===== src/rtl/modulo_down_counter_pkg.sv =====
`default_nettype none
// ============================================================================
//  Module      : modulo_down_counter_pkg
//  Description : Shared types and helpers for the modulo-K down counter.
//                - FSM state encoding.
//                - Wide compare and clamp helpers, sized so that K = 2**W
//                  still fits.
//  Revision    : 1.0 - initial release
// ============================================================================
package modulo_down_counter_pkg;

    // Helper arithmetic width: one bit wider than the largest supported
    // count width (64). Callers zero-extend into this width and cast the
    // result back down.
    localparam int CALC_W = 65;

    typedef enum logic [0:0] {
        RUN     = 1'b0,
        EXPIRED = 1'b1
    } state_t;

    // Unsigned a >= b at CALC_W bits, so that the modulus itself is never truncated.
    function automatic logic ge_wide(input logic [CALC_W-1:0] a,
                                     input logic [CALC_W-1:0] b);
        return (a >= b);
    endfunction

    // min(val, k-1). The caller guarantees k >= 1.
    function automatic logic [CALC_W-1:0] clamp_val(input logic [CALC_W-1:0] val,
                                                    input logic [CALC_W-1:0] k);
        return ge_wide(val, k) ? (k - CALC_W'(1)) : val;
    endfunction

endpackage : modulo_down_counter_pkg
`default_nettype wire


===== src/rtl/modulo_down_counter.sv =====
`default_nettype none
// ============================================================================
//  Module      : modulo_down_counter
//  Description : Loadable modulo-K down counter.
//                - Counts K-1 .. 0, then either reloads K-1 (auto-reload) or
//                  parks at 0 in EXPIRED (one-shot).
//                - Registered one-cycle borrow pulse at terminal count.
//                - Registered one-cycle load_err pulse when a load is clamped.
//  Revision    : 1.0 - initial release
// ============================================================================
module modulo_down_counter
    import modulo_down_counter_pkg::*;
#(
    parameter longint unsigned K = 16,
    parameter int              W = 32
) (
    input  logic         clk,
    input  logic         reset,
    input  logic         en,
    input  logic         load,
    input  logic [W-1:0] load_val,
    input  logic         one_shot,
    output logic [W-1:0] count,
    output logic         borrow,
    output logic         done,
    output logic         zero,
    output logic         load_err
);

    // Terminal reload value. K-1 fits in W bits even when K = 2**W.
    localparam logic [W-1:0] C_KMAX = W'(K - 64'd1);

    state_t       r_state;
    state_t       w_state_next;
    logic [W-1:0] r_count;
    logic [W-1:0] w_count_next;
    logic         r_borrow;
    logic         w_borrow_next;
    logic         r_load_err;
    logic         w_load_err_next;
    logic         w_load_over;
    logic         w_count_zero;

    // The load range check runs one bit wider than the count, so K = 2**W is handled.
    assign w_load_over  = ge_wide(CALC_W'(load_val), CALC_W'(K));
    assign w_count_zero = (r_count == '0);

    // Next-state logic. Priority is load, then enabled RUN, then hold.
    // Borrow and load_err default low, so each pulse lasts a single cycle.
    always_comb begin
        w_state_next    = r_state;
        w_count_next    = r_count;
        w_borrow_next   = 1'b0;
        w_load_err_next = 1'b0;

        if (load) begin
            w_count_next    = W'(clamp_val(CALC_W'(load_val), CALC_W'(K)));
            w_state_next    = RUN;
            w_load_err_next = w_load_over;
        end else if ((r_state == RUN) && en) begin
            if (w_count_zero) begin
                // Terminal count. one_shot as sampled on this edge picks wrap or expire.
                w_borrow_next = 1'b1;
                if (one_shot) begin
                    w_state_next = EXPIRED;
                end else begin
                    w_count_next = C_KMAX;
                end
            end else begin
                w_count_next = r_count - W'(1);
            end
        end
    end

    // State, count and pulse registers. Reset is asynchronous and returns the counter to a full RUN period.
    always_ff @(posedge clk or posedge reset) begin
        if (reset) begin
            r_state    <= RUN;
            r_count    <= C_KMAX;
            r_borrow   <= 1'b0;
            r_load_err <= 1'b0;
        end else begin
            r_state    <= w_state_next;
            r_count    <= w_count_next;
            r_borrow   <= w_borrow_next;
            r_load_err <= w_load_err_next;
        end
    end

    assign count    = r_count;
    assign borrow   = r_borrow;
    assign load_err = r_load_err;
    assign done     = (r_state == EXPIRED);
    assign zero     = w_count_zero;

endmodule : modulo_down_counter
`default_nettype wire

===== config.mk =====
export PLATFORM = asap7
export DESIGN_NAME = modulo_down_counter
export DESIGN_NICKNAME = d
export VERILOG_FILES = /design/src/rtl/modulo_down_counter_pkg.sv /design/src/rtl/modulo_down_counter.sv
export SDC_FILE = /design/constraint.sdc
export NUM_CORES = 1
export LEC_CHECK = 0
export BUFFER_PORTS_ARGS = -buffer_cell BUFx2_ASAP7_75t_R
export CELL_PAD_IN_SITES_DETAIL_PLACEMENT = 1
export CELL_PAD_IN_SITES_GLOBAL_PLACEMENT = 2
export CORE_UTILIZATION = 38
export CORNER = BC
export CTS_BUF_LIST = BUFx4_ASAP7_75t_R BUFx8_ASAP7_75t_R BUFx16f_ASAP7_75t_R
export CTS_CLUSTER_SIZE = 10
export DETAILED_ROUTE_END_ITERATION = 7
export HOLD_SLACK_MARGIN = 5.0
export PLACE_DENSITY = 0.89
export SKIP_LAST_GASP = 1
export SYNTH_ARGS = -nofsm -noshare
export SYNTH_HDL_FRONTEND = slang
export SYNTH_SLANG_ARGS = --single-unit

===== constraint.sdc =====
# times in ps, capacitances in fF
create_clock -name clk -period 330 [get_ports clk]
set_input_delay 66 -clock clk [delete_from_list [all_inputs] [get_ports clk]]
set_output_delay 66 -clock clk [all_outputs]
set_load 1 [all_outputs]

Word-level counts from Yosys, hierarchy flattened
Index checks and enable logic that the tools add are counted.
Word-level totals
  output and inout bits: 36
  bits in registers: 35
  input port bits: 37
  logic and storage cells: 28
Operators by class
  magnitude comparators: 1
  bitwise gates (word level): 1
  reductions and logical operators: 7
  add/sub/neg operators: 1
  eq/ne operators: 1
  multiplexer cells: 13
Operators by type and width (number)
  $mux W32: 5
  $ge A32 B5 Y1 const B: 1
  $logic_not A32 Y1: 1
  $sub A32 B1 Y32 const B: 1
  $mux W1: 8
  $reduce_bool A2 Y1: 3
  $ne A3 B3 Y1 const B: 1
  $reduce_and A3 Y1: 1
  $reduce_and A2 Y1: 1
  $logic_and A1 B1 Y1: 1
  $not A1 Y1: 1

Longest topological paths before layout
Gate-level depths: netlist (run 1).
  depth after elaboration: 4
  depth in mapped cells: 7
  gate-level depth less buffers: 5

Worst setup path after synthesis (run 1)
Ideal clock, no wire load.
  path kind: flip-flop to flip-flop
  start: reg r_count[17], in the netlist count[17]
  end: reg r_count[3], in the netlist count[3]
  setup slack: 108.9 ps
  cell stages (with the launch flop): 8
  clock period less this slack: 221.1 ps
  library setup time: 14.8 ps
  buffers on the path: 2
  data required time: 315.2 ps
  arrival time: 206.2 ps
  cells stage by stage: DFFASRHQNx1 > BUFx6f > AND5x2 > AND5x1 > AND4x1 > BUFx6f > OA31x2 > AO32x2
Between the ends
  word-level cells in the longest chain between the ends: 4
  elaborated cells on any way between the ends: 6
  classes of those cells: 1 x eq/ne; 3 x mux; 2 x reduce/logical
RTL lines
  start, declared: RTL line modulo_down_counter.sv:35  | logic [W-1:0] r_count;
  start signal, assigned: RTL line modulo_down_counter.sv:84  | r_count <= w_count_next;
  $logic_not A32 Y1 (*): RTL line modulo_down_counter.sv:46  | assign w_count_zero = (r_count == '0);
  $mux W32: RTL line modulo_down_counter.sv:61  | if (w_count_zero) begin
  $mux W32: RTL line modulo_down_counter.sv:60  | end else if ((r_state == RUN) && en) begin
  $mux W32: RTL line modulo_down_counter.sv:56  | if (load) begin
Every way passes the cells marked *; elsewhere a longest branch is shown, timed or not. The select of a mux whose other input is x is not followed.
A chain may end at the register's enable or synchronous reset.

Final worst setup path (run 1)
  start: reg r_count[17], in the netlist count[17]
  end: out zero
Between the ends
  word-level cells in the longest chain between the ends: 1
RTL lines
  $logic_not A32 Y1: RTL line modulo_down_counter.sv:46
  end, declared: RTL line modulo_down_counter.sv:26  | output logic zero,
Every way passes these cells.

==> summary.txt, run 1 <==
Timing
  – Final hold violations: 0
  – PnR worst setup slack: 30.0 ps
  – TNS Setup: 0 ps
  – Max-slew violations: 0
  – Slew HR: 0.502
  – Fmax: 3330 MHz
  – Worst-Margin Slew: 159 ps
  – Unrepaired setup endpoints after global routing: no
  – Final setup viols: 0
  – Final Cycle Share: 0.909
  – Clk_skew: about 2.6 ps
  – Min Hold Slack: 35.1 ps
  – Period minus WS final: 300 ps

Worst setup path
  – CP Capture Type: primary output
  – CP Max Fanout: 7
  – CP Data Required Time: 264 ps
  – Worst path arrival time: ~230 ps
  – Kind of critical path: flop to primary output
  – Slowest cell on crit path: DFFASRHQNx1
  – Crit path cell chain: AND5x2 > AND5x1 > NAND3x1 > INVx1 > BUFx2
  – CP max stage delay: 62 ps
  – Critical Path Start Type: flop

Detailed routing
  – WL final: a little under 1000 um
  – Vias: 3207
  – Routed Antenna Nets: 0
  – DR iter-0 viols: roughly 110
  – Drt pass-1 iters: 4
  – Vias/cell: 7.06
  – DR WL/cell: roughly 2.1 um
  – DRC: 0

Clocking
  – CTS Buf Count: 5
  – Clk buf depth: 2
  – Clock transition at path regs: 17 ps
  – CTS resizes: 0
  – Clk Latency, worst-skew pair: 42 ps
  – Clock H-tree levels: 2
  – Hold-fix buffers, CTS: 0
  – Root buf cell: BUFx4
  – Clock sink count: 35
  – Setup Buffers After CTS: 0
  – CTS tree: done

Die
  – Die Y-Extent: ~12 um
  – Number of top-level pins: 73
  – Row count: 36
  – Die X: 12.0 um
  – Die ar.: 144 um2
  – Initial Utilization: 0.392
  – CORE AREA: 96.6 um2

Synth
  – Synth Instances: 284
  – Synth area leader: DFFASRHQNx1
  – Yosys warning total: 1
  – Yosys cell types: 33
  – Synth top area share: 0.351
  – Synthesized flop and latch total: 35
  – Netlist Area Pre-Place: 37.9 um2
  – Area contributors post-synth: DFFASRHQNx1 35%, OA211x2 7.1%, INVx1 5.3%
  – Post-synth ARST share: 1.00
  – Syn_area_per_cell: 0.133 um2
  – Most frequent cell after synthesis: INVx1
  – Ys flop type: DFFASRHQNx1
  – Post-synth top cells: 46 x INVx1, 35 x DFFASRHQNx1, 23 x OA211x2, 19 x AND3x1, 18 x AND4x1
  – Seq/Total Area, Yosys: 0.351

Status
  – Outcome: finished, final reports clean

Global routing
  – Vias in the first global route: between 3000 and 4000
  – First-pass GRT wire length: 1580 um
  – Largest net degree at the start of global routing: 32
  – Overall routing resource usage: 0.0839
  – Global route overflow: 0

Place
  – I/O Buffers: 72
  – Placed wire-length estimate: roughly 750 um
  – Post-Place Setup Slack: 61.3 ps
  – Final Wtd Congestion: around 0.55

Power
  – Peak supply drop: approximately 0.0032 V
  – PwrDens: 7730 nW/um2
  – Lkg Pwr: 0.0234 uW

Flow run
  – # Max-Cap Violations: 0

Finish
  – Fin nets: 418
  – Fraction of layout cells with a size suffix above 1: 0.353
  – Antenna diodes: 0
  – Area Overhead vs Synth: 21.9%

Hold path
  – Min-delay worst type: primary input to flop
==> final cells by class <==
class / instances / area (um2)
multi-input combinational: 182 / 20.8
timing repair buffer: 76 / 5.60
clock buffer: 6 / 0.685
clock inverter: 2 / 0.131
tap: 72 / 2.10
sequential: 35 / 13.3
fill: 683 / 50.4
inverter: 46 / 2.01
tie: 35 / 1.53
==> worst max-delay path, delay by kind of cell (launching register included) <==
kind / cells / cell delay [ps]
buffers and inverters: 2 / 30
and+or+nand+nor: 3 / 96
DFF: 1 / 62
==> layout by cell type, fill, tap and decap left out, types with 10 or more instances in the layout <==
cell and instances:
OR4x1 12, AND3x1 19, DFFASRHQNx1 35, NAND2x1 13, AND2x2 14, BUFx2 72
OA211x2 23, OAI22x1 13, TIEHIx1 35, AND4x1 18, AND5x1 10, INVx1 46
==> logic make-up after synthesis <==
| family | Yosys count | share of synthesized area |
|---|---|---|
| buffers and inverters | 66 | 0.0982 |
| flip-flops | 35 | 0.351 |
| AO/OA/AOI/OAI | 67 | 0.234 |
| other | 1 | 0.00116 |
| AND/OR/NAND/NOR | 115 | 0.316 |
==> through the flow <==
step	cells	power, uW	utilization	instance area, um2
after floorplan	318	220	-	39.3
after global placement	446	247	0.469	45.3
after detailed placement	446	248	0.469	45.3
after CTS	454	358	0.478	46.1
after global routing	454	369	0.478	46.1
final	454	357	0.478	46.1
==> state kept, by name, indices dropped and copies added (netlist names) <==
| signal | flops |
|---|---|
| count | 32 |
| borrow | 1 |
| load_err | 1 |
| done | 1 |
==> report_power, final <==
group          switching (uW)  internal [uW]
Sequential               12.3            105
Clock                    58.7           52.4
Combinational            70.1           57.9
Total                     141            215
==> final timing paths <==
| check | from | to | slack [ps] | depth (start not counted) |
|---|---|---|---|---|
| worst max register to register | count[0]$_DFFE_PP1P_ | count[27]$_DFFE_PP0P_ | 62 | 5 |
| worst min register to register | count[22]$_DFFE_PP0P_ | count[22]$_DFFE_PP0P_ | 43 | 1 |
| max in group asynchronous | reset | count[13]$_DFFE_PP0P_ | 199 | 3 |
| worst min-delay path | load_val[1] | count[1]$_DFFE_PP1P_ | 35 | 3 |
| worst max-delay path | count[17]$_DFFE_PP0P_ | zero | 30 | 5 |
| min in group asynchronous | reset | borrow$_DFF_PP0_ | 61 | 2 |
==> layer usage <==
layer | wire length, um | share of wire | vias to the layer above | global-route usage
M7 | 0 | 0 | - | 0
M6 | 0 | 0 | 0 | 0
M5 | 63 | 0.065 | 0 | 0.0362
M1 | - | - | 1206 | -
M2 | 359 | 0.37 | 1751 | 0.179
M3 | 475 | 0.49 | 192 | 0.172
M4 | 78 | 0.080 | 58 | 0.0214
Note: power is estimated with default switching activity, not from simulation.
==> run 2: changes to the inputs <==
CORE_MARGIN = 3   (was default)
CORE_UTILIZATION = 35   (was 38)
PLACE_DENSITY = 0.83   (was 0.89)
clock period = 320 ps   (was 330 ps; I/O delays follow)
==> run 2 against run 1 <==
Effect of this change: global-route usage down 3.3 points; critical path type unchanged; setup slack worse by 5.2 ps; routed wire length up 18%; cell count up 0.88%; sequential power about the same; via count up 2.9%; sequential share of layout area down 0.12 points; highest routed layer unchanged; largest cell class unchanged.
==> summary.txt, run 2 (synthesis results as in run 1) <==
Status
  – Outcome: finished, final reports clean (unchanged)

Clocking
  – Clock sink count: 35 (unchanged)
  – CTS resizes: 0 (unchanged)
  – CTS Buf Count: 5 (unchanged)
  – Clk Latency, worst-skew pair: 42 ps (about the same)
  – Clock H-tree levels: 2 (unchanged)
  – Clock transition at path regs: 17 ps (about the same)
  – Hold-fix buffers, CTS: 0 (unchanged)
  – Root buf cell: BUFx4 (unchanged)
  – Clk buf depth: 2 (unchanged)
  – Setup Buffers After CTS: 0 (unchanged)
  – CTS tree: done (unchanged)

Place
  – Placed wire-length estimate: 930 um (was 754 um)
  – Placed Area: 45.6 um2 (was 45.3 um2)
  – Final Wtd Congestion: 0.571 (was 0.553)
  – I/O Buffers: 72 (unchanged)

Finish
  – Fin nets: 420 (was 418)
  – Most common cell after layout, fill and taps aside: BUFx2 (unchanged)
  – Antenna diodes: 0 (unchanged)
  – Area Overhead vs Synth: 22.4% (was 21.9%)
  – Max FFs per register: 32 (unchanged)
  – Most frequent cells in the layout: 72 x BUFx2, 46 x INVx1, 35 x DFFASRHQNx1, 35 x TIEHIx1, 23 x OA211x2 (unchanged)
  – Fin area: 46.3 um2 (was 46.1 um2)
  – Fraction of layout cells with a size suffix above 1: 0.357 (was 0.353)

Worst setup path
  – Slowest cell on crit path: DFFASRHQNx1 (unchanged)
  – R2R Setup Slk: 52 ps (was 62 ps)
  – Worst r2r src: count[13]$_DFFE_PP0P_ (was count[0]$_DFFE_PP1P_)
  – Critical Path Start Type: flop (unchanged)
  – CP Capture Type: primary output (unchanged)
  – Kind of critical path: flop to primary output (unchanged)
  – Crit path cell chain: AND5x2 > AND5x1 > NAND3x1 > INVx1 > BUFx2 (unchanged)
  – CP max stage delay: 62 ps (about the same)
  – Crit Reg-Reg Endpoint: count[27]$_DFFE_PP0P_ (unchanged)
  – CP Data Required Time: 256 ps (was 264 ps)
  – Register-to-Register Path Depth: 5 (unchanged)
  – CP Max Fanout: 8 (was 7)
  – Worst path arrival time: 231 ps (was 234 ps)

Global routing
  – Global route overflow: 0 (unchanged)
  – First-pass GRT wire length: 1740 um (was 1580 um)
  – Vias in the first global route: 3109 (was 3211)
  – Overall routing resource usage: 0.0512 (was 0.0839)
  – Largest net degree at the start of global routing: 22 (was 32)

Timing
  – Clk_skew: 2.63 ps (was 2.60 ps)
  – Max-slew violations: 0 (unchanged)
  – Fmax: 3390 MHz
  – Final Cycle Share: 0.923
  – Final setup viols: 0 (unchanged)
  – Unrepaired setup endpoints after global routing: no (unchanged)
  – Min Hold Slack: 33.6 ps (was 35.1 ps)
  – Period minus WS final: 295 ps
  – Slew HR: 0.563 (was 0.502)
  – Worst-Margin Slew: 140 ps (was 159 ps)
  – Final hold violations: 0 (unchanged)
  – TNS Setup: 0 ps (unchanged)

Detailed routing
  – Routed Antenna Nets: 0 (unchanged)
  – Vias/cell: 7.21 (was 7.06)
  – Vias: 3300 (was 3207)
  – DRC: 0 (unchanged)
  – M4 wire len: 114 um (was 78 um)
  – WL final: 1160 um (was 976 um)
  – DR WL/cell: 2.52 um (was 2.15 um)
  – Drt pass-1 iters: 4 (unchanged)
  – Wl on M2: 408 um (was 359 um)
  – DR iter-0 viols: 100 (was 108)
  – WL M3: 505 um (was 475 um)

Hold path
  – Worst Hold Depth: 3 (unchanged)
  – WHS Endpoint: count[1]$_DFFE_PP1P_ (unchanged)
  – Min-delay worst type: primary input to flop (unchanged)
  – Hold Startpoint: load_val[1] (unchanged)

Flow run
  – # Max-Cap Violations: 0 (unchanged)

Die
  – Die ar.: 269 um2 (was 144 um2)
  – Initial Utilization: 0.365 (was 0.392)
  – Number of top-level pins: 73 (unchanged)
  – CORE AREA: 104 um2 (was 96.6 um2)
  – Die Y-Extent: 16.4 um (was 12.0 um)
  – Die X: 16.4 um (was 12.0 um)
  – Row count: 37 (was 36)

Power
  – PwrDens: 7860 nW/um2 (was 7730 nW/um2)
  – Peak supply drop: 0.00237 V (was 0.00316 V)
  – Lkg Pwr: 0.0235 uW (was 0.0234 uW)
  – Total power: 364 uW (was 357 uW)
[run 2: power breakdown]
group / internal (uW) / total [uW] / switching, uW / leakage [uW]
sequential: 109 / 120 / 11.6 / 0.00360
clock: 53.1 / 110 / 56.5 / 0.000565
combinational: 60.7 / 134 / 73.8 / 0.0193
[run 2: area by class of cell]
cell class,count,area (um2)
Timing Repair Buffer,78,5.77
Sequential cell,35,13.3
Tie cell,35,1.53
Multi-Input combinational cell,182,20.8
Inverter,46,2.01
Fill cell,690,57.2
Tap cell,74,2.16
Clock inverter,1,0.0583
Clock buffer,7,0.714
[run 2: worst max-delay path by stage]
stage,endpoint,from,slack [ps]
final,zero,count[16]$_DFFE_PP0P_,25
after CTS,zero,count[16]$_DFFE_PP0P_,24
after global routing,zero,count[16]$_DFFE_PP0P_,14
after detailed placement,count[21]$_DFFE_PP0P_,load,53
after floorplan,count[3]$_DFFE_PP1P_,count[17]$_DFFE_PP0P_,99
after global placement,count[21]$_DFFE_PP0P_,load,56
[run 2: critical path, delay by kind of cell (launching register included)]
family	cells	cell delay [ps]
buffers and inverters	2	29
AND/OR/NAND/NOR	3	95
flip-flops	1	62
[run 2: routing by layer]
| layer | global-route usage | vias to the layer above | part of all wire |
|---|---|---|---|
| M6 | 0 | 0 | 0 |
| M3 | 0.0935 | 205 | 0.44 |
| M4 | 0.0209 | 75 | 0.099 |
| M5 | 0.0338 | 0 | 0.11 |
| M7 | 0 | - | 0 |
| M2 | 0.104 | 1810 | 0.35 |
| M1 | - | 1210 | - |
[run 2: through the flow]
stage / utilization / worst slack (ps) / cells
finish: 0.447 / 24.8 / 458
CTS: 0.447 / 23.5 / 458
global route: 0.447 / 14.0 / 458
floorplan: - / 98.9 / 318
global placement: 0.440 / 56.1 / 450
detailed placement: 0.440 / 52.9 / 450
==> run 3: changes to the inputs <==
CORE_UTILIZATION = 38   (was 35)
PLACE_DENSITY = 0.89   (was 0.83)
TNS_END_PERCENT = 5   (was default)
clock period = 340 ps   (was 320 ps; I/O delays follow)
==> run 3 against run 2 <==
Effect of this change: first-iteration DRC count fell by 15%; critical path type unchanged; routed wire length fell by 2.4%; largest power group unchanged; global-route usage barely moved; register-to-register slack improved by 17 ps; core utilization rose by 3.1 points; critical path depth did not move; sequential cell count did not move.
==> summary.txt, run 3 (synthesis results as in run 1) <==
Status
  – Outcome: finished, final reports clean (unchanged)

Timing
  – Final Cycle Share: 0.884
  – Unrepaired setup endpoints after global routing: no (unchanged)
  – TNS Setup: 0 ps (unchanged)
  – Worst-Margin Slew: 161 ps (was 140 ps)
  – PnR worst setup slack: 39.5 ps (was 24.8 ps)
  – Max-slew violations: 0 (unchanged)
  – Period minus WS final: 300 ps
  – Final hold violations: 0 (unchanged)
  – Fmax: 3330 MHz
  – Clk_skew: 2.52 ps (was 2.63 ps)
  – Final setup viols: 0 (unchanged)
  – Slew HR: 0.495 (was 0.563)

Worst setup path
  – Crit path cell chain: AND5x2 > AND5x1 > NAND3x1 > INVx1 > BUFx2 (unchanged)
  – CP Data Required Time: 272 ps (was 256 ps)
  – Register-to-Register Path Depth: 5 (unchanged)
  – CP Capture Type: primary output (unchanged)
  – Slowest cell on crit path: DFFASRHQNx1 (unchanged)
  – Kind of critical path: flop to primary output (unchanged)
  – CP Max Fanout: 8 (unchanged)
  – Critical Path Stages: 5 (unchanged)
  – Crit path buf inv count: 2 (unchanged)
  – Crit path max-delay family: simple AND/OR/NAND/NOR gates (unchanged)
  – Worst path arrival time: 232 ps (was 231 ps)
  – Critical Path Start Type: flop (unchanged)
  – CP max stage delay: 62 ps (about the same)

Flow run
  – # Max-Cap Violations: 0 (unchanged)

Clocking
  – Clock H-tree levels: 2 (unchanged)
  – CTS Buf Count: 5 (unchanged)
  – Clk buf depth: 2 (unchanged)
  – Setup Buffers After CTS: 0 (unchanged)
  – CTS tree: done (unchanged)
  – CTS resizes: 0 (unchanged)
  – Hold-fix buffers, CTS: 0 (unchanged)
  – Clk Latency, worst-skew pair: 42 ps (about the same)
  – Root buf cell: BUFx4 (unchanged)
  – Clock sink count: 35 (unchanged)
  – Clock transition at path regs: 17 ps (about the same)

Die
  – Die Y-Extent: 16.0 um (was 16.4 um)
  – Row count: 36 (was 37)
  – Die X: 16.0 um (was 16.4 um)
  – Number of top-level pins: 73 (unchanged)
  – Initial Utilization: 0.392 (was 0.365)
  – CORE AREA: 96.6 um2 (was 104 um2)
  – Die ar.: 255 um2 (was 269 um2)

Place
  – I/O Buffers: 72 (unchanged)
  – Final Wtd Congestion: 0.551 (was 0.571)
  – Placed Area: 45.2 um2 (was 45.6 um2)
  – Post-Place Setup Slack: 70.2 ps (was 52.9 ps)
  – Placed wire-length estimate: 894 um (was 930 um)
  – Dpl cells: 445 (was 450)

Detailed routing
  – DR WL/cell: 2.49 um (was 2.52 um)
  – WL final: 1130 um (was 1160 um)
  – Vias/cell: 7.22 (was 7.21)
  – Routed Antenna Nets: 0 (unchanged)
  – Wl on M2: 391 um (was 408 um)
  – WL M3: 512 um (was 505 um)
  – M4 wire len: 103 um (was 114 um)
  – Drt pass-1 iters: 4 (unchanged)
  – DR iter-0 viols: 85 (was 100)
  – DRC: 0 (unchanged)
  – Vias: 3272 (was 3300)

Finish
  – Most frequent cells in the layout: 72 x BUFx2, 46 x INVx1, 35 x DFFASRHQNx1, 35 x TIEHIx1, 23 x OA211x2 (unchanged)
  – Antenna diodes: 0 (unchanged)
  – Area Overhead vs Synth: 22.1% (was 22.4%)
  – Filler cell count in the final layout: 694 (was 690)
  – Seq. cell area: 13.3 um2 (unchanged)
  – Fin area: 46.2 um2 (was 46.3 um2)
  – Fin nets: 417 (was 420)
  – Fraction of layout cells with a size suffix above 1: 0.352 (was 0.357)
  – Max FFs per register: 32 (unchanged)
  – Most common cell after layout, fill and taps aside: BUFx2 (unchanged)
  – Multi-input logic area: 20.8 um2 (unchanged)
  – Final std cells w/o fill: 453 (was 458)

Hold path
  – Worst Hold Depth: 3 (unchanged)
  – Min-delay worst type: primary input to flop (unchanged)

Power
  – Lkg Pwr: 0.0234 uW (was 0.0235 uW)
  – PwrDens: 7820 nW/um2 (was 7860 nW/um2)
  – Sw Ratio: 0.373 (was 0.390)
  – Switch Pwr: 135 uW (was 142 uW)
  – Reg power frac: 0.316 (was 0.330)
  – Clock share of power: 0.340 (was 0.301)
  – Comb power frac: 0.344 (was 0.369)
  – Internal power: 227 uW (was 222 uW)
  – Peak supply drop: 0.00252 V (was 0.00237 V)

Global routing
  – Largest net degree at the start of global routing: 32 (was 22)
  – Vias in the first global route: 3003 (was 3109)
  – Overall routing resource usage: 0.0514 (was 0.0512)
  – First-pass GRT wire length: 1710 um (was 1740 um)
  – Global route overflow: 0 (unchanged)
-- run 3: area by class of cell --
class,instances,area share
timing repair buffer,75,0.119
multi-input combinational,182,0.451
sequential,35,0.287
tie,35,0.0331
inverter,46,0.0435
clock buffer,8,0.0208
tap,72,0.0454
-- run 3: worst paths after layout --
path | from | end | slack (ps)
setup / recovery | count[16]$_DFFE_PP0P_ | zero | 40
hold / removal | load_val[1] | count[1]$_DFFE_PP1P_ | 38
setup reg to reg | count[5]$_DFFE_PP0P_ | count[27]$_DFFE_PP0P_ | 69
hold reg to reg | count[22]$_DFFE_PP0P_ | count[22]$_DFFE_PP0P_ | 44
max in group asynchronous | reset | count[7]$_DFFE_PP0P_ | 209
min in group asynchronous | reset | load_err$_DFF_PP0_ | 62
-- run 3: worst register-to-register path, stage by stage, from the launching register on --
cell	delay, ps
DFFASRHQNx1	66
AND4x1	37
NAND2x1	15
OR5x1	69
NAND2x1	42
AO221x1	28
-- run 3: power groups by stage --
| stage | clock network, uW | registers (uW) | logic, uW |
|---|---|---|---|
| 6_report | 123 | 114 | 124 |
| 5_1_grt | 128 | 115 | 131 |
| 4_1_cts | 123 | 114 | 125 |
| 3_5_place_dp | 0 | 117 | 124 |
| 3_3_place_gp | 0 | 117 | 124 |
| 2_1_floorplan | 0 | 113 | 100 |
-- run 3: through the flow --
step | util | hold WS [ps] | power, uW
after global placement | 0.468 | 42.1 | 241
after global routing | 0.478 | 38.0 | 374
after CTS | 0.478 | 37.8 | 363
after floorplan | - | 40.4 | 213
after detailed placement | 0.468 | 43.3 | 241
final | 0.478 | 38.3 | 361
-- run 3: routing by layer --
metal,vias up,global-route usage
M1,1204,-
M2,1781,0.104
M3,202,0.0963
M4,79,0.0179
M5,4,0.0341
M6,2,0
M7,-,0
